==> src/rtl/knn_pkg.sv <==
// Shared definitions for the KNN distance datapath: metric mode encodings,
// engine FSM states, class-tag width default and a ceil-log2 helper.
package knn_pkg;

  localparam logic MODE_SQ  = 1'b0;
  localparam logic MODE_ABS = 1'b1;

  localparam int TYPE_W_DEF = 4;

  typedef enum logic [1:0] {
    ST_IDLE,
    ST_RUN,
    ST_DRAIN,
    ST_OUT
  } state_t;

  function automatic int clog2(input int value);
    int result;
    int span;
    result = 0;
    span   = 1;
    while (span < value) begin
      span   = span * 2;
      result = result + 1;
    end
    return result;
  endfunction

endpackage

==> src/rtl/knn_lane_metric.sv <==
// One lane of the distance datapath, purely combinational.
// o_diff is the signed difference a - b widened to W+1 bits (feeds the S1 register).
// o_metric is the per-lane term computed from the registered difference i_diff:
// |diff| zero-extended, or diff*diff, both as 2W-bit unsigned values.
module knn_lane_metric
  import knn_pkg::*;
#(
  parameter int W = 8
) (
  input  logic [W-1:0]   i_a,
  input  logic [W-1:0]   i_b,
  input  logic [W:0]     i_diff,
  input  logic           i_mode,
  output logic [W:0]     o_diff,
  output logic [2*W-1:0] o_metric
);

  logic [W:0]     w_abs;
  logic [2*W-1:0] w_sq;

  assign o_diff = {i_a[W-1], i_a} - {i_b[W-1], i_b};

  // |diff| never exceeds 2^W-1, so squaring the magnitude fits in 2W bits exactly.
  assign w_abs    = i_diff[W] ? (~i_diff + 1'b1) : i_diff;
  assign w_sq     = (2*W)'(w_abs) * (2*W)'(w_abs);
  assign o_metric = (i_mode == MODE_ABS) ? (2*W)'(w_abs) : w_sq;

endmodule

==> src/rtl/knn_distance_engine.sv <==
// Streaming multi-lane distance engine: takes a query/training vector pair as
// LANES-wide beats, accumulates squared-Euclidean or Manhattan distance through
// a diff -> metric -> lane-sum pipeline, and hands the result plus class tag
// to the k-best sorter with a valid/ready handshake.
module knn_distance_engine
  import knn_pkg::*;
#(
  parameter int W      = 8,
  parameter int N_ELEM = 64,
  parameter int LANES  = 4,
  parameter int TYPE_W = TYPE_W_DEF
) (
  input  logic                       clk,
  input  logic                       rst,
  input  logic                       start,
  input  logic                       mode,
  input  logic                       in_valid,
  output logic                       in_ready,
  input  logic [W*LANES-1:0]         in_a,
  input  logic [W*LANES-1:0]         in_b,
  input  logic [TYPE_W-1:0]          in_type,
  output logic                       out_valid,
  input  logic                       out_ready,
  output logic [2*W+clog2(N_ELEM):0] out_dist,
  output logic [TYPE_W-1:0]          out_type,
  output logic                       busy
);

  localparam int ACC_W = 2*W + clog2(N_ELEM) + 1;
  localparam int BEATS = (N_ELEM + LANES - 1) / LANES;
  localparam int BCW   = (BEATS > 1) ? clog2(BEATS) : 1;

  state_t            r_state;
  logic              r_in_ready;
  logic              r_out_valid;
  logic              r_busy;
  logic              r_mode;
  logic [ACC_W-1:0]  r_out_dist;
  logic [TYPE_W-1:0] r_out_type;
  logic [TYPE_W-1:0] r_type;
  logic [BCW-1:0]    r_beat;
  logic [ACC_W-1:0]  r_acc;

  logic              r_s1_valid;
  logic              r_s2_valid;
  logic              r_s3_valid;
  logic [W:0]        r_s1_diff   [LANES];
  logic [2*W-1:0]    r_s2_metric [LANES];
  logic [ACC_W-1:0]  r_s3_sum;

  logic [W:0]        w_diff   [LANES];
  logic [2*W-1:0]    w_metric [LANES];
  logic [LANES-1:0]  w_live;
  logic [ACC_W-1:0]  w_tree;
  logic              w_accept;
  logic              w_start_take;
  logic              w_pipe_empty;

  assign w_accept     = in_valid & r_in_ready;
  assign w_pipe_empty = ~(r_s1_valid | r_s2_valid | r_s3_valid);
  // A new vector begins either from idle or in the same cycle the previous result is taken.
  assign w_start_take = start & ((r_state == ST_IDLE) |
                                 ((r_state == ST_OUT) & r_out_valid & out_ready));

  for (genvar g = 0; g < LANES; g++) begin : g_lane
    knn_lane_metric #(
      .W(W)
    ) u_metric (
      .i_a      (in_a[(g+1)*W-1 -: W]),
      .i_b      (in_b[(g+1)*W-1 -: W]),
      .i_diff   (r_s1_diff[g]),
      .i_mode   (r_mode),
      .o_diff   (w_diff[g]),
      .o_metric (w_metric[g])
    );
  end

  // Lanes past N_ELEM on the last partial beat carry no element.
  always_comb begin
    w_live = '0;
    for (int unsigned i = 0; i < LANES; i++) begin
      w_live[i] = ((32'(r_beat) * 32'(LANES)) + i) < 32'(N_ELEM);
    end
  end

  // Sum of all lane metrics for the beat sitting in S2.
  always_comb begin
    w_tree = '0;
    for (int unsigned i = 0; i < LANES; i++) begin
      w_tree = w_tree + ACC_W'(r_s2_metric[i]);
    end
  end

  // Pipeline valid bits: one per stage, advancing every clock.
  always_ff @(posedge clk) begin
    if (rst) begin
      r_s1_valid <= 1'b0;
      r_s2_valid <= 1'b0;
      r_s3_valid <= 1'b0;
    end else begin
      r_s1_valid <= w_accept;
      r_s2_valid <= r_s1_valid;
      r_s3_valid <= r_s2_valid;
    end
  end

  // Pipeline data: S1 diff (masked lanes zeroed), S2 lane metric, S3 lane sum.
  always_ff @(posedge clk) begin
    for (int unsigned i = 0; i < LANES; i++) begin
      if (w_accept) begin
        r_s1_diff[i] <= w_live[i] ? w_diff[i] : '0;
      end
      r_s2_metric[i] <= w_metric[i];
    end
    r_s3_sum <= w_tree;
  end

  // Accumulator: cleared when a vector starts, adds each lane sum leaving S3.
  always_ff @(posedge clk) begin
    if (rst || w_start_take) begin
      r_acc <= '0;
    end else if (r_s3_valid) begin
      r_acc <= r_acc + r_s3_sum;
    end
  end

  // Control FSM with registered handshake outputs, beat counter and tag capture.
  always_ff @(posedge clk) begin
    if (rst) begin
      r_state     <= ST_IDLE;
      r_in_ready  <= 1'b0;
      r_out_valid <= 1'b0;
      r_out_dist  <= '0;
      r_out_type  <= '0;
      r_busy      <= 1'b0;
      r_beat      <= '0;
      r_mode      <= MODE_SQ;
      r_type      <= '0;
    end else begin
      case (r_state)
        ST_IDLE: begin
          if (w_start_take) begin
            r_mode     <= mode;
            r_beat     <= '0;
            r_busy     <= 1'b1;
            r_in_ready <= 1'b1;
            r_state    <= ST_RUN;
          end
        end
        ST_RUN: begin
          if (w_accept) begin
            if (r_beat == '0) begin
              r_type <= in_type;
            end
            if (r_beat == BCW'(BEATS - 1)) begin
              r_in_ready <= 1'b0;
              r_state    <= ST_DRAIN;
            end
            r_beat <= r_beat + 1'b1;
          end
        end
        ST_DRAIN: begin
          if (w_pipe_empty) begin
            r_out_valid <= 1'b1;
            r_out_dist  <= r_acc;
            r_out_type  <= r_type;
            r_state     <= ST_OUT;
          end
        end
        ST_OUT: begin
          if (out_ready) begin
            r_out_valid <= 1'b0;
            if (w_start_take) begin
              r_mode     <= mode;
              r_beat     <= '0;
              r_in_ready <= 1'b1;
              r_state    <= ST_RUN;
            end else begin
              r_busy  <= 1'b0;
              r_state <= ST_IDLE;
            end
          end
        end
        default: begin
          r_state <= ST_IDLE;
        end
      endcase
    end
  end

  assign in_ready  = r_in_ready;
  assign out_valid = r_out_valid;
  assign out_dist  = r_out_dist;
  assign out_type  = r_out_type;
  assign busy      = r_busy;

endmodule

==> config.mk <==
export PLATFORM = asap7
export DESIGN_NAME = knn_distance_engine
export DESIGN_NICKNAME = d
export VERILOG_FILES = /design/src/rtl/knn_pkg.sv /design/src/rtl/knn_lane_metric.sv /design/src/rtl/knn_distance_engine.sv
export SDC_FILE = /design/constraint.sdc
export NUM_CORES = 1
export LEC_CHECK = 0
export ABC_CLOCK_PERIOD_IN_PS = 600
export BUFFER_PORTS_ARGS = -buffer_cell BUFx3_ASAP7_75t_R
export CORE_ASPECT_RATIO = 0.8
export CORE_MARGIN = 1
export CORE_UTILIZATION = 40
export CORNER = BC
export CTS_CLUSTER_SIZE = 12
export DETAILED_ROUTE_END_ITERATION = 7
export GPL_TIMING_DRIVEN = 0
export SLEW_MARGIN = 20
export SYNTH_ARGS = -nofsm -noshare
export SYNTH_HDL_FRONTEND = slang
export SYNTH_HIERARCHICAL = 1
export SYNTH_MINIMUM_KEEP_SIZE = 0
export SYNTH_SLANG_ARGS = --single-unit
==> constraint.sdc <==
# times in ps, capacitances in fF
create_clock -name clk -period 600 [get_ports clk]
set_clock_uncertainty 5 [all_clocks]
set_input_delay 120 -clock clk [delete_from_list [all_inputs] [get_ports clk]]
set_output_delay 120 -clock clk [all_outputs]
set_load 0.5 [all_outputs]
==> asap7_excerpts/config.mk <==
# From asap7/config.mk (excerpt)
# The design's config.mk overrides what is set with ?=.
export DONT_USE_CELLS          = *x1p*_ASAP7* *xp*_ASAP7*
export DONT_USE_CELLS          += SDF* ICG*
export IO_PLACER_H             ?= M4
export IO_PLACER_V             ?= M5
export MIN_ROUTING_LAYER       ?= M2
export MIN_CLK_ROUTING_LAYER   ?= M4
export MAX_ROUTING_LAYER       ?= M7
==> asap7_excerpts/tech.lef <==
# From asap7/lef/asap7_tech_1x_201209.lef (excerpt)
LAYER M1
  TYPE ROUTING ;
  DIRECTION VERTICAL ;
  PITCH 0.036 ;
  WIDTH 0.018 ;
END M1
LAYER M2
  TYPE ROUTING ;
  DIRECTION HORIZONTAL ;
  WIDTH 0.018 ;
  PITCH 0.045 0.036 ;
END M2
LAYER M3
  TYPE ROUTING ;
  DIRECTION VERTICAL ;
  PITCH 0.036 ;
  WIDTH 0.018 ;
END M3
LAYER M4
  TYPE ROUTING ;
  DIRECTION HORIZONTAL ;
  PITCH 0.048 ;
  WIDTH 0.024 ;
END M4
LAYER M5
  TYPE ROUTING ;
  DIRECTION VERTICAL ;
  PITCH 0.048 ;
  WIDTH 0.024 ;
END M5
LAYER M6
  TYPE ROUTING ;
  DIRECTION HORIZONTAL ;
  PITCH 0.064 ;
  WIDTH 0.032 ;
END M6
LAYER M7
  TYPE ROUTING ;
  DIRECTION VERTICAL ;
  PITCH 0.064 ;
  WIDTH 0.032 ;
  TYPE ROUTING ;
  DIRECTION VERTICAL ;
END M7
# From asap7/lef/asap7sc7p5t_28_R_1x_220121a.lef (excerpt)
SITE asap7sc7p5t
  CLASS CORE ;
  SIZE 0.054 BY 0.270 ;
END asap7sc7p5t
==> asap7_excerpts/setRC.tcl <==
# From asap7/setRC.tcl (excerpt)
# kohm/um and fF/um, for estimates until the routed wires are extracted.
set_layer_rc -layer M2 -resistance 4.62311E-02 -capacitance 1.84542E-01
set_layer_rc -layer M3 -resistance 3.63251E-02 -capacitance 1.53955E-01
set_layer_rc -layer M4 -resistance 2.03083E-02 -capacitance 1.89434E-01
set_layer_rc -layer M5 -resistance 1.93005E-02 -capacitance 1.71593E-01
set_layer_rc -layer M6 -resistance 1.18619E-02 -capacitance 1.76146E-01
set_layer_rc -layer M7 -resistance 1.25311E-02 -capacitance 1.47030E-01
set_wire_rc -signal -resistance 3.23151E-02 -capacitance 1.73323E-01
set_wire_rc -clock -resistance 5.13971E-02 -capacitance 1.44549E-01
==> asap7_excerpts/cells.lib <==
/* Excerpt of the cell library that the flow read, with its values unchanged. It holds, for a
   selection of cell families, the type with the most total area after synthesis (run 1). It also
   covers part of the worst setup path after layout (run 1). Some of that path's arcs have their
   delay table, with only the index points near the path's slews and loads. Where several tables fit
   an arc's edges, the slowest sets its delay; tables that set no delay on this path are left out.
   Further tables are examples, with their first few index points only. All files have the units and
   conditions of the first. Other cells, attributes and tables are omitted. */
/* asap7/lib/NLDM/asap7sc7p5t_AO_RVT_FF_nldm_211120.lib.gz */
library (asap7sc7p5t_AO_RVT_FF_nldm_211120) {
  delay_model : table_lookup;
  capacitive_load_unit (1,ff);
  leakage_power_unit : "1pW";
  time_unit : "1ps";
  voltage_unit : "1V";
  input_threshold_pct_fall : 50;
  input_threshold_pct_rise : 50;
  nom_temperature : 0;
  nom_voltage : 0.77;
  output_threshold_pct_fall : 50;
  output_threshold_pct_rise : 50;
  slew_lower_threshold_pct_fall : 10;
  slew_lower_threshold_pct_rise : 10;
  slew_upper_threshold_pct_fall : 90;
  slew_upper_threshold_pct_rise : 90;
  operating_conditions (PVT_0P77V_0C) {
    process : 1;
    temperature : 0;
    voltage : 0.77;
  }
  lu_table_template (delay_template_7x7_x1) {
    variable_1 : input_net_transition;
    variable_2 : total_output_net_capacitance;
  }
  cell (AO21x1_ASAP7_75t_R) {
    area : 0.08748;
    pin (Y) {
      direction : output;
      function : "(A1 * A2) + (B)";
      max_capacitance : 46.08;
      timing () {
        related_pin : "B";
        timing_sense : positive_unate;
        timing_type : combinational;
        when : "(!A1 * A2)";
        cell_rise (delay_template_7x7_x1) {
          index_1 ("10, 20, 40");
          index_2 ("1.44, 2.88");
          values ( \
            "13.9384, 17.8686", \
            "16.1035, 20.0729", \
            "18.9545, 22.9151" \
          );
        }
      }
    }
    pin (A1) {
      direction : input;
      capacitance : 0.620008;
      rise_capacitance : 0.620008;
      fall_capacitance : 0.611597;
    }
    pin (A2) {
      direction : input;
      capacitance : 0.634173;
      rise_capacitance : 0.634173;
      fall_capacitance : 0.634001;
    }
    pin (B) {
      direction : input;
      capacitance : 0.634463;
      rise_capacitance : 0.626818;
      fall_capacitance : 0.634463;
    }
  }
}
/* asap7/lib/NLDM/asap7sc7p5t_INVBUF_RVT_FF_nldm_220122.lib.gz */
library (asap7sc7p5t_INVBUF_RVT_FF_nldm_211120) {
  lu_table_template (delay_template_7x7_x1) {
    variable_1 : input_net_transition;
    variable_2 : total_output_net_capacitance;
  }
  cell (BUFx4f_ASAP7_75t_R) {
    area : 0.11664;
    pin (Y) {
      direction : output;
      function : "A";
      max_capacitance : 184.32;
      timing () {
        related_pin : "A";
        timing_sense : positive_unate;
        timing_type : combinational;
        cell_fall (delay_template_7x7_x1) {
          index_1 ("5, 10, 20, 40");
          index_2 ("2.88, 5.76, 11.52");
          values ( \
            "12.8191, 15.0062, 18.7808", \
            "14.5053, 16.6978, 20.4654", \
            "17.5658, 19.7144, 23.497", \
            "22.1217, 24.4244, 28.3201" \
          );
        }
      }
    }
    pin (A) {
      direction : input;
      capacitance : 1.08995;
      rise_capacitance : 1.08995;
      fall_capacitance : 1.08939;
    }
  }
  cell (INVx1_ASAP7_75t_R) {
    area : 0.04374;
    pin (Y) {
      direction : output;
      function : "!A";
      max_capacitance : 46.08;
      timing () {
        related_pin : "A";
        timing_sense : negative_unate;
        timing_type : combinational;
        cell_fall (delay_template_7x7_x1) {
          index_1 ("5, 10, 20, 40, 80");
          index_2 ("0.72, 1.44, 2.88, 5.76");
          values ( \
            "4.69356, 6.37879, 9.72935, 16.3992", \
            "5.91043, 7.93671, 11.3697, 17.9746", \
            "7.4414, 10.1602, 14.3589, 21.2492", \
            "9.35102, 13.0167, 18.6943, 27.2499", \
            "11.6061, 16.525, 24.021, 35.6269" \
          );
        }
      }
    }
    pin (A) {
      direction : input;
      capacitance : 0.683716;
      rise_capacitance : 0.683678;
      fall_capacitance : 0.683716;
    }
  }
}
/* asap7/lib/NLDM/asap7sc7p5t_SIMPLE_RVT_FF_nldm_211120.lib.gz */
library (asap7sc7p5t_SIMPLE_RVT_FF_nldm_250407) {
  lu_table_template (delay_template_7x7) {
    variable_1 : input_net_transition;
    variable_2 : total_output_net_capacitance;
  }
  power_lut_template (power_template_7x7) {
    variable_1 : input_transition_time;
    variable_2 : total_output_net_capacitance;
  }
  cell (AND3x1_ASAP7_75t_R) {
    area : 0.08748;
    pin (Y) {
      direction : output;
      function : "(A * B * C)";
      max_capacitance : 46.08;
      timing () {
        related_pin : "C";
        timing_sense : positive_unate;
        timing_type : combinational;
        cell_rise (delay_template_7x7) {
          index_1 ("5, 10");
          index_2 ("2.88, 5.76");
          values ( \
            "24.1915, 32.1907", \
            "24.8589, 32.8505" \
          );
        }
      }
    }
    pin (A) {
      direction : input;
      capacitance : 0.653322;
      rise_capacitance : 0.652422;
      fall_capacitance : 0.653322;
    }
    pin (B) {
      direction : input;
      capacitance : 0.612447;
      rise_capacitance : 0.612447;
      fall_capacitance : 0.601276;
    }
    pin (C) {
      direction : input;
      capacitance : 0.645417;
      rise_capacitance : 0.645417;
      fall_capacitance : 0.633478;
    }
  }
  cell (FAx1_ASAP7_75t_R) {
    area : 0.20412;
    cell_leakage_power : 145.43;
    leakage_power () {
      value : 145.43;
    }
    pin (CON) {
      direction : output;
      function : "(!A * !B) + (!A * !CI) + (!B * !CI)";
      max_capacitance : 46.08;
      timing () {
        related_pin : "A";
        timing_sense : negative_unate;
        timing_type : combinational;
        when : "(B * !CI)";
        cell_rise (delay_template_7x7) {
          index_1 ("20, 40, 80");
          index_2 ("0.72, 1.44, 2.88");
          values ( \
            "17.8778, 21.6702, 29.188", \
            "21.6388, 25.9933, 33.9715", \
            "27.0701, 32.2789, 41.6533" \
          );
        }
      }
      internal_power () {
        related_pin : "CI";
        rise_power (power_template_7x7) {
          index_1 ("5, 10, 20");
          index_2 ("0.72, 1.44, 2.88");
          values ( \
            "0.563796, 0.567679, 0.570539", \
            "0.555499, 0.561588, 0.566847", \
            "0.542444, 0.551325, 0.55994" \
          );
        }
      }
    }
    pin (SN) {
      direction : output;
      function : "(A * B * !CI) + (A * !B * CI) + (!A * B * CI) + (!A * !B * !CI)";
      max_capacitance : 46.08;
    }
    pin (A) {
      direction : input;
      capacitance : 2.04328;
      rise_capacitance : 2.04328;
      fall_capacitance : 2.0414;
    }
    pin (B) {
      direction : input;
      capacitance : 2.24198;
      rise_capacitance : 2.23871;
      fall_capacitance : 2.24198;
    }
    pin (CI) {
      direction : input;
      capacitance : 1.65129;
      rise_capacitance : 1.64904;
      fall_capacitance : 1.65129;
    }
  }
  cell (NOR2x1_ASAP7_75t_R) {
    area : 0.08748;
    pin (Y) {
      direction : output;
      function : "(!A * !B)";
      max_capacitance : 46.08;
      timing () {
        related_pin : "B";
        timing_sense : negative_unate;
        timing_type : combinational;
        cell_rise (delay_template_7x7) {
          index_1 ("5, 10, 20");
          index_2 ("5.76, 11.52");
          values ( \
            "19.1487, 33.8854", \
            "20.7021, 35.4657", \
            "23.8618, 38.6546" \
          );
        }
      }
    }
    pin (A) {
      direction : input;
      capacitance : 1.08944;
      rise_capacitance : 1.05275;
      fall_capacitance : 1.08944;
    }
    pin (B) {
      direction : input;
      capacitance : 1.10419;
      rise_capacitance : 1.10419;
      fall_capacitance : 1.10223;
    }
  }
  cell (XNOR2x2_ASAP7_75t_R) {
    area : 0.16038;
    cell_leakage_power : 154.365;
    leakage_power () {
      value : 154.365;
    }
    pin (Y) {
      direction : output;
      function : "(A * B) + (!A * !B)";
      max_capacitance : 92.16;
    }
    pin (A) {
      direction : input;
      capacitance : 1.08224;
      rise_capacitance : 1.07583;
      fall_capacitance : 1.08224;
    }
    pin (B) {
      direction : input;
      capacitance : 1.01434;
      rise_capacitance : 1.01434;
      fall_capacitance : 0.918217;
    }
  }
}
/* asap7/lib/NLDM/asap7sc7p5t_SEQ_RVT_FF_nldm_220123.lib */
library (asap7sc7p5t_SEQ_RVT_FF_nldm_220123) {
  power_lut_template (passive_power_template_7x1) {
    variable_1 : input_transition_time;
  }
  cell (DFFHQNx1_ASAP7_75t_R) {
    area : 0.2916;
    leakage_power () {
      value : 150.698;
    }
    pin (QN) {
      direction : output;
      function : "IQN";
      max_capacitance : 46.08;
    }
    pin (CLK) {
      direction : input;
      capacitance : 0.52201;
      rise_capacitance : 0.517449;
      fall_capacitance : 0.52201;
      internal_power () {
        when : "(!D * !QN)";
        fall_power (passive_power_template_7x1) {
          index_1 ("5, 10");
          values ( \
            "0.729938, 0.724046" \
          );
        }
      }
    }
    pin (D) {
      direction : input;
      capacitance : 0.62135;
      rise_capacitance : 0.62135;
      fall_capacitance : 0.619256;
    }
    ff (IQN,IQNN) {
      clocked_on : "CLK";
      next_state : "!D";
    }
  }
}
== Use of the excerpt's cells after synthesis (run 1) ==
{| class="wikitable"
|+ Instances and area
! cell type !! count !! area of all instances (um^2)
|-
| DFFHQNx1 || 185 || 53.946
|-
| FAx1 || 126 || 25.719
|-
| XNOR2x2 || 139 || 22.293
|-
| INVx1 || 355 || 15.528
|-
| AO21x1 || 131 || 11.460
|-
| AND3x1 || 101 || 8.835
|-
| NOR2x1 || 72 || 6.299
|-
| BUFx4f || 5 || 0.583
|-
| types not in the excerpt (33) || 1,006 || 108.052
|-
| all cells || 2,120 || 252.715
|}

== Worst setup path after layout (run 1), arc by arc ==
Extracted parasitics: loads include the wires, and delays are computed at the effective capacitance, not at the whole load.

* Path kind: reg-to-reg
* Clock arrival at the launching flip-flop: 60.8 ps

{| class="wikitable"
|+ Arc by arc
! cell type !! arc !! edge in and out !! input wire delay (ps) !! input slew (ps) !! fanout !! load (fF) !! arc delay (ps) !! arrival at the output (ps)
|-
| DFFHQNx1 || CLK -> QN || rise -> rise || 0.0 || 12.2 || 1 || 0.70 || 35.8 || 96.6
|-
| INVx1 || A -> Y || rise -> fall || 0.0 || 12.2 || 3 || 2.64 || 11.3 || 107.9
|-
| BUFx4f || A -> Y || fall -> fall || 0.1 || 16.0 || 7 || 6.65 || 18.7 || 126.8
|-
| OR5x1 || D -> Y || fall -> fall || 1.0 || 12.8 || 1 || 0.73 || 32.4 || 160.2
|-
| BUFx3 || A -> Y || fall -> fall || 0.0 || 11.2 || 7 || 6.53 || 18.7 || 178.9
|-
| AND3x1 || C -> Y || fall -> fall || 1.1 || 15.2 || 3 || 2.98 || 20.3 || 200.2
|-
| NOR2x1 || B -> Y || fall -> rise || 0.2 || 17.7 || 10 || 11.23 || 36.5 || 236.8
|-
| NOR2x1 || B -> Y || rise -> fall || 1.7 || 71.3 || 1 || 2.42 || 22.3 || 260.8
|-
| FAx1 || B -> SN || fall -> rise || 0.2 || 27.5 || 2 || 1.74 || 42.8 || 303.8
|-
| INVx1 || A -> Y || rise -> fall || 0.2 || 44.4 || 1 || 2.18 || 16.3 || 320.4
|-
| FAx1 || A -> CON || fall -> rise || 0.2 || 21.1 || 1 || 1.75 || 23.5 || 344.1
|-
| FAx1 || CON -> SN || rise -> fall || 0.0 || 35.7 || 1 || 0.80 || 13.6 || 357.7
|-
| OR2x2 || B -> Y || fall -> fall || 0.1 || 22.2 || 1 || 2.39 || 22.8 || 380.5
|-
| FAx1 || B -> CON || fall -> rise || 0.2 || 11.2 || 4 || 4.28 || 35.1 || 415.8
|-
| FAx1 || CON -> SN || rise -> fall || 0.0 || 65.3 || 3 || 3.34 || 30.4 || 446.1
|-
| FAx1 || CI -> CON || fall -> rise || 0.5 || 69.7 || 1 || 0.75 || 28.3 || 475.0
|-
| BUFx3 || A -> Y || rise -> rise || 0.0 || 39.0 || 4 || 3.25 || 21.2 || 496.2
|-
| OR2x2 || B -> Y || rise -> rise || 0.5 || 11.0 || 2 || 1.44 || 15.3 || 512.0
|-
| AO21x1 || A2 -> Y || rise -> rise || 0.1 || 8.4 || 1 || 0.74 || 13.4 || 525.4
|-
| OA21x2 || B -> Y || rise -> rise || 0.1 || 7.8 || 2 || 1.48 || 16.8 || 542.2
|-
| AND3x1 || C -> Y || rise -> rise || 0.2 || 8.8 || 3 || 3.03 || 25.0 || 567.4
|-
| AO21x1 || B -> Y || rise -> rise || 0.3 || 22.8 || 2 || 1.55 || 16.8 || 584.5
|-
| AND5x1 || D -> Y || rise -> rise || 0.1 || 12.5 || 1 || 0.75 || 30.2 || 614.7
|-
| OR3x1 || A -> Y || rise -> rise || 0.1 || 13.0 || 1 || 0.69 || 11.8 || 626.7
|}

* Arrival: 626.7 ps
* Required time: 646.8 ps
* Setup slack: 20.1 ps

==> out/qor.txt, run 1 <==
=====================================================================================
Die width                                                                    30.10 µm
M2 Wirelength                                                                2.187 mm
Fmax                                                                        1.725 GHz
ANT nets after route                                                                0
Number of input and output port buffers inserted                                  102
Minimum clock period                                                         579.9 ps
Area of the die                                                             737.0 µm²
Final Slew Violations                                                               0
Via count normalized by instance count                                          7.170
Total number of yosys warnings                                                     36
Crit path launch type                                                        register
Bufs on Longest Clock Path                                                          2
Commonest register cell after synthesis                                      DFFHQNx1
Clock tree from TritonCTS                                                        done
Sequential standard cell area                                               53.95 µm²
Clk sink count                                                                    185
Sequential fraction of the synthesis area                                      21.35%
Die span in y                                                                24.48 µm
DRC violation total after the first TritonRoute iteration                         460
Area post-placement                                                         267.6 µm²
Pin count of the biggest net entering global routing                               19
Outcome                                                                  finished, final reports clean
Period utilization                                                             96.64%
Total wirelength of the detailed-routed design                               5.054 mm
Routed wl M4                                                                   383 µm
Net count after synthesis                                                       2,320
Crit path capture type                                                       register
Filler instances                                                                3,179
Total overflow reported by the global router                                        0
CORE AREA                                                                   620.5 µm²
Commonest non-fill, non-tap cells in the layout                          INVx1 (355), DFFHQNx1 (185), XNOR2x2 (139), AO21x1 (131), BUFx3 (128)
Worst Tran Pin Value                                                         133.1 ps
Layout cell share with drive strength beyond 1                                 38.44%
Setup Viol. Count Final                                                             0
Post-Syn Area                                                               252.7 µm²
Netlist cell types                                                                 41
Reg-to-reg setup timing slack                                                   20 ps
Overall global routing resource usage                                          8.448%
Total non-filler cell area in the finished layout                           277.1 µm²
Crit path kind                                                                reg2reg
DR DRC count                                                                        0
Critical path fanouts, max                                                         10
Number of rows in the core area                                                    82
#FFs+latches synth                                                                185
Syn avg cell area                                                          0.1192 µm²
Normalized max-slew margin                                                     58.41%
Starting Density                                                               40.73%
Number of global-route vias before repair                                      16,280
H-Tree Level Count                                                                  4
Iteration count of the initial detailed-routing pass                                4
Post-layout nets                                                                2,453
Wire length of the first global-routing pass                                 8.134 mm
Type of the worst min-delay path                                              reg2reg
Multi-input combinational cell area                                         174.1 µm²
Cell count after synthesis                                                      2,120
Total M3 wirelength after detailed routing                                   2.427 mm
Most frequent standard cell in the layout excluding fill and tap cells          INVx1
Worst-path clk slew                                                             12 ps
Final estimated routing congestion in global placement                         0.5787
Worst path required time                                                       647 ps
Final Hold Vio Count                                                                0
Antenna diode count                                                                 0
Layout area overhead                                                           9.635%
Data arrival time at the worst-slack endpoint                                  627 ps
Num CTS Buffers                                                                    17
Top Ports                                                                         104
Ys async rst share                                                                 0%
Post-detailed-route wirelength per cell                                      2.044 µm
Clock latency on the worst-skew pair                                            63 ps
Placed wire-length estimate after detailed placement                         4.162 mm
Cell at the root of the clock tree                                              BUFx8
Vias                                                                           17,730
Max Cap Viol                                                                        0
=====================================================================================
==> cell families (layout without fill, tap and decap cells) <==
family | after synthesis | count (layout) | synth area share [%]
XOR/XNOR | 192 | 192 | 12.25
AND/OR/NAND/NOR | 666 | 666 | 24.23
adder cells (fa/ha/maj) | 185 | 185 | 13.24
flip-flops | 185 | 185 | 21.35
buffers and inverters | 469 | 615 | 9.791
AO/OA/AOI/OAI | 423 | 423 | 19.14
==> critical path: stages (launching register included) <==
cell and delay (ps):
DFFHQNx1 36, INVx1 11, BUFx4f 19, OR5x1 32
BUFx3 19, AND3x1 20, NOR2x1 36, NOR2x1 22
FAx1 43, INVx1 16, FAx1 37, OR2x2 23
FAx1 65, FAx1 28, BUFx3 21, OR2x2 15
AO21x1 13, OA21x2 17, AND3x1 25, AO21x1 17
AND5x1 30, OR3x1 12
==> synthesized netlist by cell type, types with 2 or more instances <==
library cell,instances,share of area [%]
INVx1,355,6.1
DFFHQNx1,185,21
XNOR2x2,139,8.8
AO21x1,131,4.5
FAx1,126,10
OR3x1,105,3.6
AND2x2,102,3.5
AND3x1,101,3.5
NAND2x1,100,3.5
OR2x2,94,3.3
BUFx2,86,2.5
NOR2x1,72,2.5
OA21x2,70,2.8
OA211x2,68,3.1
MAJx2,59,3.1
OAI21x1,43,2.0
XOR2x2,42,2.7
AOI21x1,38,1.8
OR4x1,28,1.1
AO221x1,20,1.2
AND4x1,15,0.61
AOI211x1,14,0.97
BUFx3,14,0.48
OR5x1,14,0.65
OA31x2,12,1.0
XNOR2x1,11,0.76
AND5x1,10,0.46
NOR3x1,9,0.57
AND2x4,8,0.46
BUFx6f,7,0.40
NAND3x1,7,0.44
OA22x2,7,0.40
AO32x1,5,0.23
BUFx4f,5,0.23
OAI22x1,5,0.29
OA221x2,4,0.37
AO211x2,3,0.28
AO22x1,2,0.10
INVx2,2,0.046
==> per-layer routing <==
layer / GRT usage [%] / share of wire [%]
M2: 21.54 / 43
M3: 16.52 / 48
M4: 1.877 / 7.6
M5: 1.098 / 1.1
M6: 0 / 0
M7: 0 / 0
==> sequential cells by signal, indices dropped and copies added (netlist names), 2 cells and up <==
name	flops
r_s2_metric	64
r_type	4
r_state	2
out_type	4
out_dist	23
r_acc	23
r_beat	4
r_s3_sum	18
r_s1_diff	36
==> repair_timing <==
item / in CTS / in global routing
setup buffers: 0 / 12
hold buffers: 0 / 0
setup endpoints to repair: 0 / 14
resized for setup: 0 / 1
==> stage by stage <==
step | utilization, % | hold WS, ps | TNS [ps] | cells | setup WS, ps
after floorplan | - | 30.67 | 0 | 2120 | 47.92
after global placement | 43.13 | 31.79 | 0 | 2428 | 5.583
after detailed placement | 43.13 | 32.43 | 0 | 2428 | 3.026
after CTS | 44.47 | 32.86 | 0 | 2460 | 3.596
after global routing | 44.65 | 33.32 | -1.259 | 2472 | -1.259
final | 44.65 | 32.73 | 0 | 2472 | 20.13
==> layout make-up <==
cell class	instances	area share, %
Buffer	112	3.284
Multi-Input combinational cell	1466	62.83
Clock inverter	12	0.8157
Timing Repair Buffer	114	3.599
Inverter	357	5.646
Clock buffer	20	2.184
Sequential cell	185	19.47
Tap cell	206	2.168
==> final timing paths <==
kind | start | to | cells past startpoint
worst max register to register | r_s1_diff[0][0] | r_s2_metric[0][13] | 21
worst min-delay path | r_s1_valid | r_s2_valid | 1
worst min register to register | r_s1_valid | r_s2_valid | 1
worst max-delay path | r_s1_diff[0][0] | r_s2_metric[0][13] | 21
Power of run 1 is left out: the tool's default activity adds up to more than one toggle a clock period on the data nets, which glitch-free logic cannot reach.
==> inputs of run 2 (changes only) <==
- ABC_CLOCK_PERIOD_IN_PS: 600 -> 730
- CTS_CLUSTER_DIAMETER: default -> 8
- RECOVER_POWER: default -> 25
- clock period: 600 -> 730 ps (I/O delays scaled with it)
==> out/qor.txt, run 2 (synthesis results as in run 1) <==
=====================================================================================
Cell at the root of the clock tree                                              BUFx8
Clk sink count                                                                    185   unchanged
Crit path capture type                                                       register
Via count normalized by instance count                                          7.184   +0.19%
Flip-flop count of the largest register, all copies and words added                64   unchanged
DR DRC count                                                                        0   unchanged
Reg2Reg Launch Point                                                     r_s1_diff[0][0]
Number of buffers added to fix hold violations after cts                            0   unchanged
Global-route track usage on M2                                                 21.54%   unchanged
Starting Density                                                               40.73%   unchanged
Largest reg by FF count                                                   r_s2_metric
Leading registers by flop count                                          r_s2_metric x64, r_s1_diff x36
Instance count after placement with tap cells included                          2,428   unchanged
Reg-to-reg endpoint                                                      r_s2_metric[0][13]
Number of global-route vias before repair                                      16,280   unchanged
CORE AREA                                                                   620.5 µm²   unchanged
Number of standard cells in the final layout excluding fillers                  2,460   -0.49%
Num CTS Buffers                                                                    17   unchanged
Wire length of the first global-routing pass                                 8.134 mm   unchanged
Total stage count of the critical path                                             20   -4.8%
M3 Track Usage GR                                                              16.52%   unchanged
Post-CTS resize count                                                               0   unchanged
Outcome                                                                  finished, final reports clean
Crit path to                                                             r_s2_metric[0][13]
Total overflow reported by the global router                                        0   unchanged
Final estimated routing congestion in global placement                         0.5787   unchanged
Bufs on Longest Clock Path                                                          2   unchanged
Most frequent standard cell in the layout excluding fill and tap cells          INVx1
Final Hold Vio Count                                                                0   unchanged
Pin count of the biggest net entering global routing                               19   unchanged
Kind of cell with the highest combined delay on the critical path        simple AND/OR/NAND/NOR gates
Type of the worst min-delay path                                              reg2reg
Top Ports                                                                         104   unchanged
Die span in y                                                                24.48 µm   unchanged
Iteration count of the initial detailed-routing pass                                5   +1
Antenna diode count                                                                 0   unchanged
Total wirelength of the detailed-routed design                               5.037 mm   -0.34%
Buffers & Inverters on Critical Path                                                4   -1
Layout area overhead                                                           9.168%
Worst reg-to-reg path cell count                                                   20   -4.8%
Multi-input combinational cell area                                         174.0 µm²   about the same
Cell with the biggest individual delay on the critical path                      FAx1
Post-detailed-route wirelength per cell                                      2.048 µm   +0.15%
Overall global routing resource usage                                          8.448%   unchanged
Critical path, cell by cell                                              INVx1 > BUFx4f > OR5x1 > BUFx3 > AND3x1 > NOR2x1 > NOR2x1 > FAx1 > FAx1 > OA211x2 > AO21x1 > FAx1 > BUFx2 > OR2x2 > AO21x1 > OA21x2 > AO32x1 > AO21x1 > AND5x1 > OR3x1
Max Cap Viol                                                                        0   unchanged
Commonest non-fill, non-tap cells in the layout                          INVx1 (356), DFFHQNx1 (185), XNOR2x2 (139), AO21x1 (131), FAx1 (126)
Clock tree from TritonCTS                                                        done
Placed wire-length estimate after detailed placement                         4.162 mm   unchanged
Minimum clock period                                                         596.6 ps   +16.69 ps
Normalized max-slew margin                                                     58.89%   +0.49 points
Vias                                                                           17,670   -0.30%
Setup crit start                                                         r_s1_diff[0][0]
Period utilization                                                             81.72%   -15 points
Clock latency on the worst-skew pair                                            64 ps   about the same
ANT nets after route                                                                0   unchanged
Final total negative setup slack                                                 0 ps   unchanged
Filler instances                                                                3,175   -0.13%
Number of rows in the core area                                                    82   unchanged
Global-route layer with the greatest usage                                         M2
Number of input and output port buffers inserted                                  102   unchanged
Routing usage on M4                                                            1.877%   unchanged
Fmax                                                                        1.676 GHz   -2.8%
DRC violation total after the first TritonRoute iteration                         452   -1.7%
Worst-path clk slew                                                             12 ps   about the same
Post-layout nets                                                                2,441   -0.49%
H-Tree Level Count                                                                  4   unchanged
Crit path kind                                                                reg2reg
Die width                                                                    30.10 µm   unchanged
Critical path fanouts, max                                                         10   unchanged
Reg-to-reg setup timing slack                                                  133 ps   +113 ps
Sequential standard cell area                                               53.95 µm²   unchanged
RSZ-0062 raised after global routing                                               no
Worst path required time                                                       782 ps   +135 ps
Final Slew Violations                                                               0   unchanged
Biggest cell delay along the critical path                                      62 ps   -4 ps
Worst Tran Pin Value                                                         131.5 ps   -1.553 ps
Crit path launch type                                                        register
Buffers inserted during post-CTS setup optimization                                 0   unchanged
Layout cell share with drive strength beyond 1                                 38.02%   -0.42 points
Data arrival time at the worst-slack endpoint                                  649 ps   +22 ps
Area of the die                                                             737.0 µm²   unchanged
Setup Viol. Count Final                                                             0   unchanged
=====================================================================================
run 2: cell type report:
| class | count | area share, % |
|---|---|---|
| buffer | 112 | 3.298 |
| clock buffer | 20 | 2.193 |
| clock inverter | 12 | 0.8192 |
| inverter | 357 | 5.665 |
| multi-input combinational | 1466 | 63.08 |
| sequential | 185 | 19.55 |
| tap | 206 | 2.177 |
| timing repair buffer | 102 | 3.213 |
run 2: per-stage QoR:
| step | setup WS, ps | hold slack (ps) | instance area [µm²] | utilization [%] |
|---|---|---|---|---|
| after floorplan | 177.9 | 30.67 | 252.7 | - |
| after global placement | 135.6 | 31.79 | 267.6 | 43.13 |
| after detailed placement | 133.0 | 32.43 | 267.6 | 43.13 |
| after CTS | 133.6 | 32.86 | 276.0 | 44.47 |
| after global routing | 110.8 | 33.32 | 275.9 | 44.46 |
| final | 133.4 | 32.72 | 275.9 | 44.46 |
run 2: layer usage:
metal	wire, µm	up-vias	part of all wire [%]
M6	0	0	0
M5	54	0	1.1
M1	-	6923	-
M7	0	-	0
M4	354	62	7.0
M2	2208	9927	44
M3	2420	760	48
run 2: worst min-delay path by stage:
stage                     from    endpoint  slack [ps]  cells after the start
floorplan           r_s1_valid  r_s2_valid          31                      1
global placement    r_s1_valid  r_s2_valid          32                      1
detailed placement  r_s2_valid  r_s3_valid          32                      1
CTS                 r_s2_valid  r_s3_valid          33                      1
global route        r_s1_valid  r_s2_valid          33                      1
finish              r_s1_valid  r_s2_valid          33                      1
Power of run 2 is left out for the same reason.
